### config.mk
export PLATFORM = ihp-sg13g2
export DESIGN_NAME = switch_allocator
export DESIGN_NICKNAME = d
export VERILOG_FILES = /design/src/rtl/noc_params.sv /design/src/rtl/round_robin_arbiter.sv /design/src/rtl/switch_allocator.sv
export SDC_FILE = /design/constraint.sdc
export NUM_CORES = 1
export LEC_CHECK = 0
export ABC_AREA = 1
export BUFFER_PORTS_ARGS = -buffer_cell sg13g2_buf_2
export CORE_ASPECT_RATIO = 1.75
export CORE_MARGIN = 22
export CORE_UTILIZATION = 40
export CTS_BUF_LIST = sg13g2_buf_16
export DETAILED_ROUTE_END_ITERATION = 8
export PLACE_DENSITY = 0.6
export SLEW_MARGIN = 10
export SYNTH_ARGS = -nofsm -noshare
export SYNTH_HDL_FRONTEND = slang
export SYNTH_SLANG_ARGS = --single-unit
### constraint.sdc
create_clock -name clk -period 2.7 [get_ports clk]
set_input_delay 0.135 -clock clk [delete_from_list [all_inputs] [get_ports clk]]
set_output_delay 0.135 -clock clk [all_outputs]
set_load 0.02 [all_outputs]
### src/rtl/noc_params.sv
// Shared router parameters and types: port count, port index width,
// port names and flit labels.
package noc_params;

  localparam int PORT_NUM  = 5;
  localparam int PORT_SIZE = $clog2(PORT_NUM);

  typedef enum logic [PORT_SIZE-1:0] {
    LOCAL,
    NORTH,
    SOUTH,
    WEST,
    EAST
  } port_t;

  typedef enum logic [1:0] {
    HEAD,
    BODY,
    TAIL,
    HEADTAIL
  } flit_label_t;

endpackage

### src/rtl/round_robin_arbiter.sv
// Combinational round-robin arbiter: grants the first requester found when
// scanning upward from ptr and wrapping N-1 -> 0. The caller owns ptr.
module round_robin_arbiter #(
  parameter int  N     = 5,
  localparam int PTR_W = (N > 1) ? $clog2(N) : 1
) (
  input  logic [N-1:0]     req,
  input  logic [PTR_W-1:0] ptr,
  output logic [N-1:0]     gnt
);

  // Scan from ptr upward with wrap; the first set request wins.
  always_comb begin
    int          idx_int;
    logic [PTR_W-1:0] idx;
    logic        found;
    gnt     = '0;
    found   = 1'b0;
    idx_int = 0;
    idx     = '0;
    for (int k = 0; k < N; k++) begin
      idx_int = int'(ptr) + k;
      if (idx_int >= N) begin
        idx_int = idx_int - N;
      end
      idx = PTR_W'(idx_int);
      if (!found && req[idx]) begin
        gnt[idx] = 1'b1;
        found    = 1'b1;
      end
    end
  end

endmodule

### src/rtl/switch_allocator.sv
// Per-router switch allocator. One round-robin arbiter per output port,
// wormhole lock held from HEAD to TAIL, packet-granular fairness (pointer
// advances only on HEAD/HEADTAIL). Grants are combinational; crossbar
// selects are registered for the following traversal cycle.
// Optional feature: define SA_PERF_CNT_EN to add per-output saturating
// 16-bit grant counters on grant_cnt_o.
module switch_allocator #(
  parameter int  PORT_NUM  = noc_params::PORT_NUM,
  localparam int PORT_SIZE = (PORT_NUM > 1) ? $clog2(PORT_NUM) : 1
) (
  input  logic                               clk,
  input  logic                               rst_n,
  input  logic [PORT_NUM-1:0]                request_i,
  input  logic [PORT_NUM-1:0][PORT_SIZE-1:0] out_port_i,
  input  logic [PORT_NUM-1:0][1:0]           flit_label_i,
  input  logic [PORT_NUM-1:0]                on_off_i,
  output logic [PORT_NUM-1:0]                grant_o,
  output logic [PORT_NUM-1:0][PORT_SIZE-1:0] xb_sel_o,
  output logic [PORT_NUM-1:0]                xb_valid_o
`ifdef SA_PERF_CNT_EN
  ,
  output logic [PORT_NUM-1:0][15:0]          grant_cnt_o
`endif
);
  import noc_params::*;

  // arb_gnt[p][i]: output p's arbiter grants input i this cycle
  logic [PORT_NUM-1:0][PORT_NUM-1:0] arb_gnt;
  logic [PORT_NUM-1:0]               grant_any;

  genvar gi, gj;
  generate
    for (gi = 0; gi < PORT_NUM; gi++) begin : gen_out
      logic [PORT_NUM-1:0]  cand;
      logic [PORT_NUM-1:0]  elig;
      logic [PORT_NUM-1:0]  owner_mask;
      logic                 locked_reg;
      logic [PORT_SIZE-1:0] owner_reg;
      logic [PORT_SIZE-1:0] ptr_reg;
      logic                 xb_valid_reg;
      logic [PORT_SIZE-1:0] xb_sel_reg;
      logic [PORT_SIZE-1:0] win_idx;
      logic [PORT_SIZE-1:0] ptr_next;
      logic                 win_any;
      flit_label_t          win_label;

      // Inputs whose routed output is this port
      for (gj = 0; gj < PORT_NUM; gj++) begin : gen_cand
        assign cand[gj] = request_i[gj] && (out_port_i[gj] == PORT_SIZE'(gi));
      end

      // While locked only the packet owner may compete; back-pressure blocks all
      assign owner_mask = PORT_NUM'(1) << owner_reg;
      assign elig = !on_off_i[gi] ? '0 :
                    (locked_reg ? (cand & owner_mask) : cand);

      round_robin_arbiter #(.N(PORT_NUM)) u_arb (
        .req (elig),
        .ptr (ptr_reg),
        .gnt (arb_gnt[gi])
      );

      // One-hot grant to winner index
      always_comb begin
        win_idx = '0;
        for (int i = 0; i < PORT_NUM; i++) begin
          if (arb_gnt[gi][i]) begin
            win_idx = PORT_SIZE'(i);
          end
        end
      end

      assign win_any   = |arb_gnt[gi];
      assign win_label = flit_label_t'(flit_label_i[win_idx]);
      assign ptr_next  = (win_idx == PORT_SIZE'(PORT_NUM - 1)) ? '0
                                                                : win_idx + PORT_SIZE'(1);

      // Lock/owner/pointer update on a grant, plus crossbar select pipeline
      always_ff @(posedge clk or negedge rst_n) begin
        if (!rst_n) begin
          locked_reg   <= 1'b0;
          owner_reg    <= '0;
          ptr_reg      <= '0;
          xb_valid_reg <= 1'b0;
          xb_sel_reg   <= '0;
        end else begin
          xb_valid_reg <= win_any;
          xb_sel_reg   <= win_idx;
          if (win_any) begin
            case (win_label)
              HEAD: begin
                locked_reg <= 1'b1;
                owner_reg  <= win_idx;
                ptr_reg    <= ptr_next;
              end
              HEADTAIL: ptr_reg <= ptr_next;
              TAIL:     locked_reg <= 1'b0;
              default:  ;
            endcase
          end
        end
      end

      assign xb_valid_o[gi] = xb_valid_reg;
      assign xb_sel_o[gi]   = xb_sel_reg;

`ifdef SA_PERF_CNT_EN
      logic [15:0] cnt_reg;

      // Saturating count of grants issued on this output
      always_ff @(posedge clk or negedge rst_n) begin
        if (!rst_n) begin
          cnt_reg <= '0;
        end else if (win_any && (cnt_reg != 16'hFFFF)) begin
          cnt_reg <= cnt_reg + 16'd1;
        end
      end

      assign grant_cnt_o[gi] = cnt_reg;
`endif
    end
  endgenerate

  // Each input targets one output, so OR-ing across outputs gives its grant
  always_comb begin
    grant_any = '0;
    for (int p = 0; p < PORT_NUM; p++) begin
      grant_any = grant_any | arb_gnt[p];
    end
  end

  assign grant_o = grant_any & {PORT_NUM{rst_n}};

endmodule

==> impl_results.md, run 1 <==
* Hold Crit Class: in -> async
* Number of global-route vias before repair at 7702
* Max-slew headroom at 86.7%
* FMAX at 0.395 GHz
* Total of max-cap violations at 0
* CP max FO at 6
* Reg clk slew, reported paths at 20 ps
* Worst-margin pin slew at 333 ps
* Simple-Gate Fraction of Synth Area at 60.7%
* Tap Count at 0
* Multi-input gate area at 8650 sq um
* Clk_skew at 2.53 ps
* YS warnings at 1
* Metal4 wire length at 3810 um
* Design area at 13900 sq um
* Deepest clock path buffer count at 2
* Minimum clock period at 2530 ps
* Pins over their slew limit at 0
* Die span in x at 179 um
* Largest net degree at the start of global routing at 9
* Syn nets at 1301
* Xor and xnor area share after synthesis at 1.03%
* Port Buf Inserts at 61
* Clock Latency Late Sink at 170 ps
* Post-synthesis mux area share at 0%
* Global-route wire length before repair at 52500 um
* Period utilization at 93.7%
* Total GRT Usage at 9.41%
* Main combinational cell family by area after synthesis: simple AND/OR/NAND/NOR gates
* Routability cong. at 0.502
* Yosys reg bits at 55
* Seq. cell area at 2710 sq um
* Area grow syn2layout at 9.56%
* CTS tree: done
* Worst setup SP type: flip-flop
* Height of the die at 280 um
* Metal2 wire length at 19500 um
* Antenna-violating nets left at 0
* Crit path kind: reg -> out
* Root buf cell: buf_16
* CTS buffer count at 9
* Post-synthesis compound-gate area fraction at 6.19%
* Post-Place Cell Area at 13200 sq um
* Die area at 50000 sq um
* Cell taking the most area after synthesis: dfrbpq_1
* Avg WL per Cell at 25.3 um
* Setup TNS at 0 ps
* Routed WL at 35100 um
* DP HPWL at 30000 um
* Max H-tree Level at 3
* Mapped Area at 12700 sq um
* Initial antenna violation count at 0
* Seq/Total Area, Yosys at 21.2%
* IO Count at 62
* Hold WS at 188 ps
* Number of fill cells at 2166
* Synth cell types at 33
* CORE AREA at 31500 sq um
* Vias per cell at 6.22
* Status: finished, final reports clean
* Max-fanout violation count at 0
* DRC at 0
* Final setup viols at 0
* Post-Syn Instances at 1264
* Final Util at 44.2%
* DR iter-0 viols at 739
* Syn_area_per_cell at 10.0 sq um
* Data arrival time of the critical path at 2400 ps
* GRT overflow at 0
* CP required at 2570 ps
* Ant diodes at 0
* Detailed Routing Iterations Pass 1 at 5
* WL Metal3 at 11900 um
* Nets@finish at 1429
* Synth top area cells: dfrbpq_1, nand2_1, nand3_1, nor2_1, inv_1
* Area share of the largest cell type after synthesis at 21.2%
* Share of cells above drive strength 1 at 13.6%
* Final Hold Vio Count at 0
* Crit end category: output port
* Via total after detailed routing at 8654
* Num rows at 62
* Initial Utilization at 40.3%
* Clk sinks at 55
[metal layers]
metal	part of all wire (%)	GRT usage [%]	up-vias
Metal2	55	27.8	3900
Metal3	34	11.1	432
Metal4	11	0.783	0
Metal1	-	-	4322
Metal5	0	0	-
[placed cells by master (no fill, tap or decap), types with 5 or more instances in the layout]
cell      netlist  layout
nand3b_1        9       9
nand4_1        11      11
a22oi_1         5       5
dfrbpq_1       55      49
buf_4           9       7
o21ai_1        31      31
xnor2_1         5       5
nor2_1        200     197
inv_2          13      14
inv_1         130     130
dfrbpq_2        0       6
buf_2           7      69
nand2b_1       19      19
nor4_1          6       6
nor2b_1        22      22
buf_16          1       9
nand2_1       359     357
nand2_2        31      33
nor2b_2         5       5
nor3_1         23      22
nor2_2         31      34
nand3_1       207     207
buf_1          12      79
a21oi_1        40      40
[stage by stage]
| stage | instances | setup WS [ps] |
|---|---|---|
| after floorplan | 1264 | 641 |
| after CTS | 1365 | 112 |
| after detailed placement | 1355 | 137 |
| after global routing | 1391 | -38.1 |
| after global placement | 1355 | 130 |
| final | 1391 | 169 |
[final timing paths]
path	end	cells after the start	startpoint	slack, ps
worst max-delay path	grant_o[1]	17	gen_out[4].ptr_reg[2]	170
worst min-delay path	gen_out[0].xb_valid_reg	1	rst_n	190
worst max register to register	gen_out[4].owner_reg[0]	21	gen_out[4].ptr_reg[2]	200
worst min register to register	gen_out[3].owner_reg[2]	2	gen_out[3].owner_reg[2]	300
max in group asynchronous	gen_out[2].owner_reg[2]	4	rst_n	1830
min in group clk	gen_out[3].owner_reg[2]	2	gen_out[3].owner_reg[2]	300
[critical path: stages (launching register included)]
cell and delay (ps):
dfrbpq_1 220, buf_1 190, nor2_2 80, inv_2 80, nand2_1 110, inv_1 90
nand3_1 130, nand3_1 100, nand2_2 90, buf_1 120, nand2_1 40, nand2_1 70
nor2_2 90, nand3_1 90, buf_4 100, nor4_1 310, a21oi_1 160, buf_2 130
[layout make-up]
class	count	area share, %
flip-flops and latches	55	19.4
clock inverters	1	0.0391
multi-input cells	1026	62.2
inverters	144	5.86
repair buffers	156	9.52
clock buffers	9	2.93
[repair_timing]
action | CTS | global route
hold buffers | 0 | 0
resized for setup | 0 | 17
endpoints found under the setup margin | 0 | 37
setup buffers | 0 | 26
[synthesized netlist by cell type (all sizes together)]
library cell / number
nand2: 390
nor2: 231
nand3: 207
inv: 144
dfrbpq: 55
a21oi: 42
buf: 39
o21ai: 31
nor2b: 27
nor3: 26
nand2b: 23
nand4: 11
nand3b: 9
nor4: 6
a22oi: 5
xnor2: 5
a221oi: 4
xor2: 4
and2: 3
and3: 1
or3: 1
[kinds of logic (layout without fill, tap and decap cells)]
group | count (synthesis) | count (layout)
AO/OA/AOI/OAI | 82 | 82
XOR/XNOR | 9 | 9
buffers and inverters | 183 | 310
flip-flops | 55 | 55
AND/OR/NAND/NOR | 935 | 935
Power of run 1 is left out: the tool's default activity adds up to more than one toggle a clock period on the data nets, which glitch-free logic cannot reach.
==> run 2: changes to the inputs <==
--- a/config.mk
+++ b/config.mk
@@ -9,10 +9,10 @@
 export BUFFER_PORTS_ARGS = -buffer_cell sg13g2_buf_2
 export CORE_ASPECT_RATIO = 1.75
 export CORE_MARGIN = 22
-export CORE_UTILIZATION = 40
+export CORE_UTILIZATION = 50
 export CTS_BUF_LIST = sg13g2_buf_16
 export DETAILED_ROUTE_END_ITERATION = 8
-export PLACE_DENSITY = 0.6
+export PLACE_DENSITY = 0.72
 export SLEW_MARGIN = 10
 export SYNTH_ARGS = -nofsm -noshare
 export SYNTH_HDL_FRONTEND = slang
==> impl_results.md, run 2 (synthesis results as in run 1) <==
* FF-to-FF path depth at 23 (+9.5%)
* Antenna-violating nets left at 0 (unchanged)
* Root buf cell: buf_16
* Routed WL at 32200 um (-8.5%)
* Clock Latency Late Sink at 170 ps (about the same)
* Cts hold-fix bufs at 0 (unchanged)
* Data arrival time of the critical path at 2500 ps (+100 ps)
* Die area at 41900 sq um (-16%)
* Hold Crit Class: in -> async
* CP required at 2740 ps (+170 ps)
* Total GRT Usage at 10.4% (+0.96 points)
* Worst-margin pin slew at 419 ps (+85.5 ps)
* Routability cong. at 0.555 (+11%)
* Height of the die at 255 um (-8.9%)
* CP max-delay cell: dfrbpq_1
* Minimum clock period at 2460 ps (-70.6 ps)
* Commonest non-fill, non-tap cells in the layout: nand2_1, nand3_1, nor2_1, inv_1, buf_1
* Total of max-cap violations at 0 (unchanged)
* Final setup viols at 0 (unchanged)
* CP max FO at 7 (+1)
* Deepest clock path buffer count at 2 (unchanged)
* Nets@finish at 1416 (-0.91%)
* Clk sinks at 55 (unchanged)
* Clk_skew at 3.29 ps (+0.751 ps)
* Global-route wire length before repair at 49500 um (-5.7%)
* Num rows at 55 (-11%)
* Design area at 13800 sq um (-0.86%)
* Tap Count at 0 (unchanged)
* FMAX at 0.406 GHz (+2.9%)
* IO Count at 62 (unchanged)
* Number of global-route vias before repair at 7603 (-1.3%)
* CP Cell Sequence: xnor2_1 -> buf_1 -> nor2_1 -> nand3_1 -> nand3b_1 -> nand3_1 -> nand2_2 -> nand2_1 -> nor2b_1 -> nand2_1 -> nor2_1 -> nand2_2 -> nor2_2 -> nand2_1 -> nand2_1 -> nand2_1 -> nor2_2 -> nor2_2 -> nor2_2 -> nand2_2 -> buf_4 -> nand2_1 -> o21ai_1
* Critical Path Most Common Cell: nand2_1
* Period utilization at 91.1% (-2.6 points)
* Largest net degree at the start of global routing at 9 (unchanged)
* Reg clk slew, reported paths at 20 ps (about the same)
* RR Endpoint: gen_out[1].owner_reg[0]
* Initial Utilization at 50.9% (+11 points)
* Final worst slack at 240 ps (+70.6 ps)
* Hold WS at 215 ps (+26.8 ps)
* Max H-tree Level at 3 (unchanged)
* CTS tree: done
* DRC at 0 (unchanged)
* Initial antenna violation count at 0 (unchanged)
* Area grow syn2layout at 8.62%
* Commonest non-fill, non-tap cell in the layout: nand2_1
* Worst reg2reg path startpoint: gen_out[1].ptr_reg[2]
* Die span in x at 164 um (-8.0%)
* Pins over their slew limit at 0 (unchanged)
* Post-Place Cell Area at 13100 sq um (-1.1%)
* Vias per cell at 6.27 (+0.72%)
* Ant diodes at 0 (unchanged)
* Crit end category: flip-flop
* GRT overflow at 0 (unchanged)
* Status: finished, final reports clean
* Flop2flop setup slack at 240 ps (+40 ps)
* Delay of the slowest critical-path stage at 280 ps (-30 ps)
* DP HPWL at 27000 um (-10%)
* DR iter-0 viols at 715 (-3.2%)
* Port Buf Inserts at 61 (unchanged)
* Share of cells above drive strength 1 at 13.1% (-0.52 points)
* CTS buffer count at 9 (unchanged)
* CORE AREA at 24900 sq um (-21%)
* Worst setup SP type: flip-flop
* Max-fanout violation count at 0 (unchanged)
* Crit path kind: reg -> reg
* Avg WL per Cell at 23.3 um (-7.6%)
* Worst slack, placed at 41.1 ps (-96.1 ps)
* Detailed Routing Iterations Pass 1 at 5 (unchanged)
* Max-slew headroom at 83.3% (-3.4 points)
* Via total after detailed routing at 8635 (-0.22%)
* Final Hold Vio Count at 0 (unchanged)
-- run 2: cell count changes in the layout (fill, tap and decap cells not counted), sizes merged --
cell,change
buf,-13
-- run 2: how the worst max path moves through the flow --
stage,depth (start not counted),to,start,slack [ps]
CTS,22,gen_out[4].ptr_reg[1],gen_out[4].ptr_reg[2],30
detailed placement,25,gen_out[4].ptr_reg[1],out_port_i[1],40
floorplan,20,gen_out[4].owner_reg[2],gen_out[4].ptr_reg[2],640
finish,23,gen_out[1].owner_reg[0],gen_out[1].ptr_reg[2],240
global placement,25,gen_out[4].ptr_reg[2],out_port_i[1],40
global route,23,gen_out[4].ptr_reg[1],gen_out[4].ptr_reg[2],-10
-- run 2: critical path, delay by kind of cell, from the launching register on --
family          cells  cell delay [ps]
xor+xnor            1              250
compound gates      1               40
simple gates       19             1550
flops               1              280
buf+inv             2              230
-- run 2: layer usage --
layer   GRT usage, %  routed length (um)  vias to the layer above  part of all wire, %
Metal5             0                   0                        -                    0
Metal4         0.398                2560                        0                  8.0
Metal3          13.9               12600                      399                   39
Metal2          28.8               17000                     3945                   53
Metal1             -                   -                     4291                    -
-- run 2: through the flow --
stage,cells,setup TNS (ps),utilization [%]
6_report,1378,0,55.3
5_1_grt,1378,-21.9,55.3
4_1_cts,1347,0,54.1
3_5_place_dp,1337,0,52.4
3_3_place_gp,1337,0,52.4
2_1_floorplan,1264,0,-
-- run 2: area by class of cell --
cell class / count / area (sq um)
Sequential cell: 55 / 2700
Timing Repair Buffer: 143 / 1200
Clock buffer: 9 / 408
Inverter: 144 / 813
Fill cell: 1614 / 11200
Multi-Input combinational cell: 1026 / 8670
Clock inverter: 1 / 5.44
-- run 2: what timing repair did --
item	CTS	global route
hold endpoints to repair	0	0
setup buffers	0	31
setup endpoints to repair	0	36
gates resized for setup	0	13
Power of run 2 is left out for the same reason.
==> run 3: changes to the inputs <==
--- a/config.mk
+++ b/config.mk
@@ -7,12 +7,13 @@
 export LEC_CHECK = 0
 export ABC_AREA = 1
 export BUFFER_PORTS_ARGS = -buffer_cell sg13g2_buf_2
+export CAP_MARGIN = 20
 export CORE_ASPECT_RATIO = 1.75
 export CORE_MARGIN = 22
-export CORE_UTILIZATION = 50
+export CORE_UTILIZATION = 63
 export CTS_BUF_LIST = sg13g2_buf_16
 export DETAILED_ROUTE_END_ITERATION = 8
-export PLACE_DENSITY = 0.72
+export PLACE_DENSITY = 0.87
 export SLEW_MARGIN = 10
 export SYNTH_ARGS = -nofsm -noshare
 export SYNTH_HDL_FRONTEND = slang
==> impl_results.md, run 3 (synthesis results as in run 1) <==
* Tap Count at 0 (unchanged)
* DR iter-0 viols at 835 (+17%)
* Minimum clock period at 2530 ps (+71.2 ps)
* CTS tree: done
* Max H-tree Level at 3 (unchanged)
* Metal2 wire length at 15600 um (-8.0%)
* Ant diodes at 0 (unchanged)
* Height of the die at 232 um (-9.0%)
* Reg clk slew, reported paths at 20 ps (about the same)
* Final worst slack at 168 ps (-71.2 ps)
* Global-route wire length before repair at 48700 um (-1.7%)
* Via total after detailed routing at 9045 (+4.7%)
* GRT overflow at 0 (unchanged)
* FMAX at 0.395 GHz (-2.8%)
* Cts hold-fix bufs at 0 (unchanged)
* Area grow syn2layout at 9.02%
* DRC at 0 (unchanged)
* Routability cong. at 0.598 (+7.7%)
* Worst-margin pin slew at 337 ps (-81.8 ps)
* Worst setup SP type: flip-flop
* Worst slack, placed at 34.1 ps (-7.00 ps)
* Deepest clock path buffer count at 2 (unchanged)
* Max-fanout violation count at 0 (unchanged)
* Clk_skew at 3.44 ps (+0.151 ps)
* Die area at 35100 sq um (-16%)
* Initial Utilization at 64.1% (+13 points)
* CORE AREA at 19800 sq um (-21%)
* CP max-delay cell: dfrbpq_1
* Num rows at 49 (-11%)
* Share of cells above drive strength 1 at 14.2% (+1.1 points)
* Antenna-violating nets left at 0 (unchanged)
* Largest net degree at the start of global routing at 9 (unchanged)
* Commonest non-fill, non-tap cell in the layout: nand2_1
* Total of max-cap violations at 0 (unchanged)
* Routed WL at 32300 um (+0.40%)
* Seq. cell area at 2710 sq um (+0.40%)
* WP depth at 21 (-8.7%)
* Total GRT Usage at 11.9% (+1.5 points)
* Multi-input gate area at 8680 sq um (about the same)
* Delay of the slowest critical-path stage at 280 ps (about the same)
* CP required at 2730 ps (about the same)
* Metal4 wire length at 4570 um (+79%)
* CTS buffer count at 9 (unchanged)
* Vias per cell at 6.55 (+4.5%)
* Port Buf Inserts at 61 (unchanged)
* Die span in x at 151 um (-8.0%)
* CP Cell Sequence: nand2_1 -> nor2_2 -> inv_1 -> a21oi_1 -> o21ai_1 -> nand2_1 -> nand2b_1 -> nor3_2 -> nand3_1 -> nand2_2 -> nor2_2 -> nand2_1 -> nand2_1 -> nor2_1 -> nor2_2 -> nor2_2 -> nor2_2 -> nand2_2 -> buf_1 -> nand2_1 -> o21ai_1
* Nets@finish at 1419 (+0.21%)
* Number of fill cells at 1089 (-33%)
* Root buf cell: buf_16
* IO Count at 62 (unchanged)
* Crit path max-delay family: simple AND/OR/NAND/NOR gates
* Final Hold Vio Count at 0 (unchanged)
* Crit path kind: reg -> reg
* Clock Latency Late Sink at 170 ps (about the same)
* Number of global-route vias before repair at 7643 (+0.53%)
* Hold Crit Class: in -> async
* FF-to-FF path depth at 21 (-8.7%)
* Data arrival time of the critical path at 2560 ps (+60 ps)
* Avg WL per Cell at 23.4 um (+0.19%)
* Status: finished, final reports clean
* Period utilization at 93.8% (+2.6 points)
* Final setup viols at 0 (unchanged)
* DP HPWL at 25900 um (-4.2%)
* Pins over their slew limit at 0 (unchanged)
* Max-slew headroom at 86.6% (+3.3 points)
* Crit path buf inv count at 2 (unchanged)
* CP max FO at 6 (-1)
* Detailed Routing Iterations Pass 1 at 5 (unchanged)
* Initial antenna violation count at 0 (unchanged)
* Commonest non-fill, non-tap cells in the layout: nand2_1, nand3_1, nor2_1, inv_1, buf_2
* Clk sinks at 55 (unchanged)
* WL Metal3 at 11900 um (-5.4%)
* Crit end category: flip-flop
==> run 3: cell types whose count changed in the layout (fill, tap and decap cells not counted), moves of 2 or more <==
cell and change:
dfrbpq_2 +6, inv_1 -3, buf_4 +2, nand2_2 -2, nor2_1 -2, dfrbpq_1 -6
nor2_2 +2, inv_2 +3, buf_2 +5, nand2_1 +2, buf_1 -3
==> run 3: final timing paths <==
path	start	slack (ps)	to
setup / recovery	gen_out[1].ptr_reg[2]	170	gen_out[1].owner_reg[2]
hold / removal	rst_n	200	gen_out[4].ptr_reg[0]
setup reg to reg	gen_out[1].ptr_reg[2]	170	gen_out[1].owner_reg[2]
hold reg to reg	gen_out[2].owner_reg[2]	310	gen_out[2].owner_reg[2]
max in group asynchronous	rst_n	1770	gen_out[3].ptr_reg[1]
min in group clk	gen_out[2].owner_reg[2]	310	gen_out[2].owner_reg[2]
==> run 3: repair_timing <==
| item | 4_1_cts | 5_1_grt |
|---|---|---|
| gates resized for setup | 1 | 22 |
| endpoints found under the setup margin | 5 | 35 |
| gates cloned | 0 | 0 |
| pin swaps | 1 | 21 |
| setup buffers | 0 | 48 |
==> run 3: cell type report <==
class	count	share of cell area, %
sequential	55	19.6
clock inverter	1	0.0393
timing repair buffer	146	8.85
multi-input combinational	1026	62.7
clock buffer	9	2.95
inverter	144	5.91
==> run 3: worst reg2reg max path: stages, from the launching register on <==
cell and delay [ps]:
dfrbpq_1 280, nand2_1 140, nor2_2 170, inv_1 120
a21oi_1 110, o21ai_1 70, nand2_1 50, nand2b_1 130
nor3_2 170, nand3_1 210, nand2_2 130, nor2_2 90
nand2_1 60, nand2_1 50, nor2_1 80, nor2_2 60
nor2_2 60, nor2_2 50, nand2_2 60, buf_1 150
nand2_1 90, o21ai_1 60
==> run 3: routing by layer <==
layer / share of wire [%] / track usage [%]
Metal2: 48 / 33.5
Metal3: 37 / 14.9
Metal4: 14 / 1.66
Metal5: 0.52 / 0.160
==> run 3: per-stage QoR <==
| step | std cells | TNS (ps) | util (%) | instance area, sq um | hold slack (ps) |
|---|---|---|---|---|---|
| 2_1_floorplan | 1264 | 0 | - | 12700 | 232 |
| 3_3_place_gp | 1324 | 0 | 65.4 | 13000 | 288 |
| 3_5_place_dp | 1324 | 0 | 65.4 | 13000 | 294 |
| 4_1_cts | 1334 | 0 | 67.5 | 13400 | 184 |
| 5_1_grt | 1381 | -450 | 69.8 | 13800 | 184 |
| 6_report | 1381 | 0 | 69.8 | 13800 | 200 |
Power of run 3 is left out for the same reason.
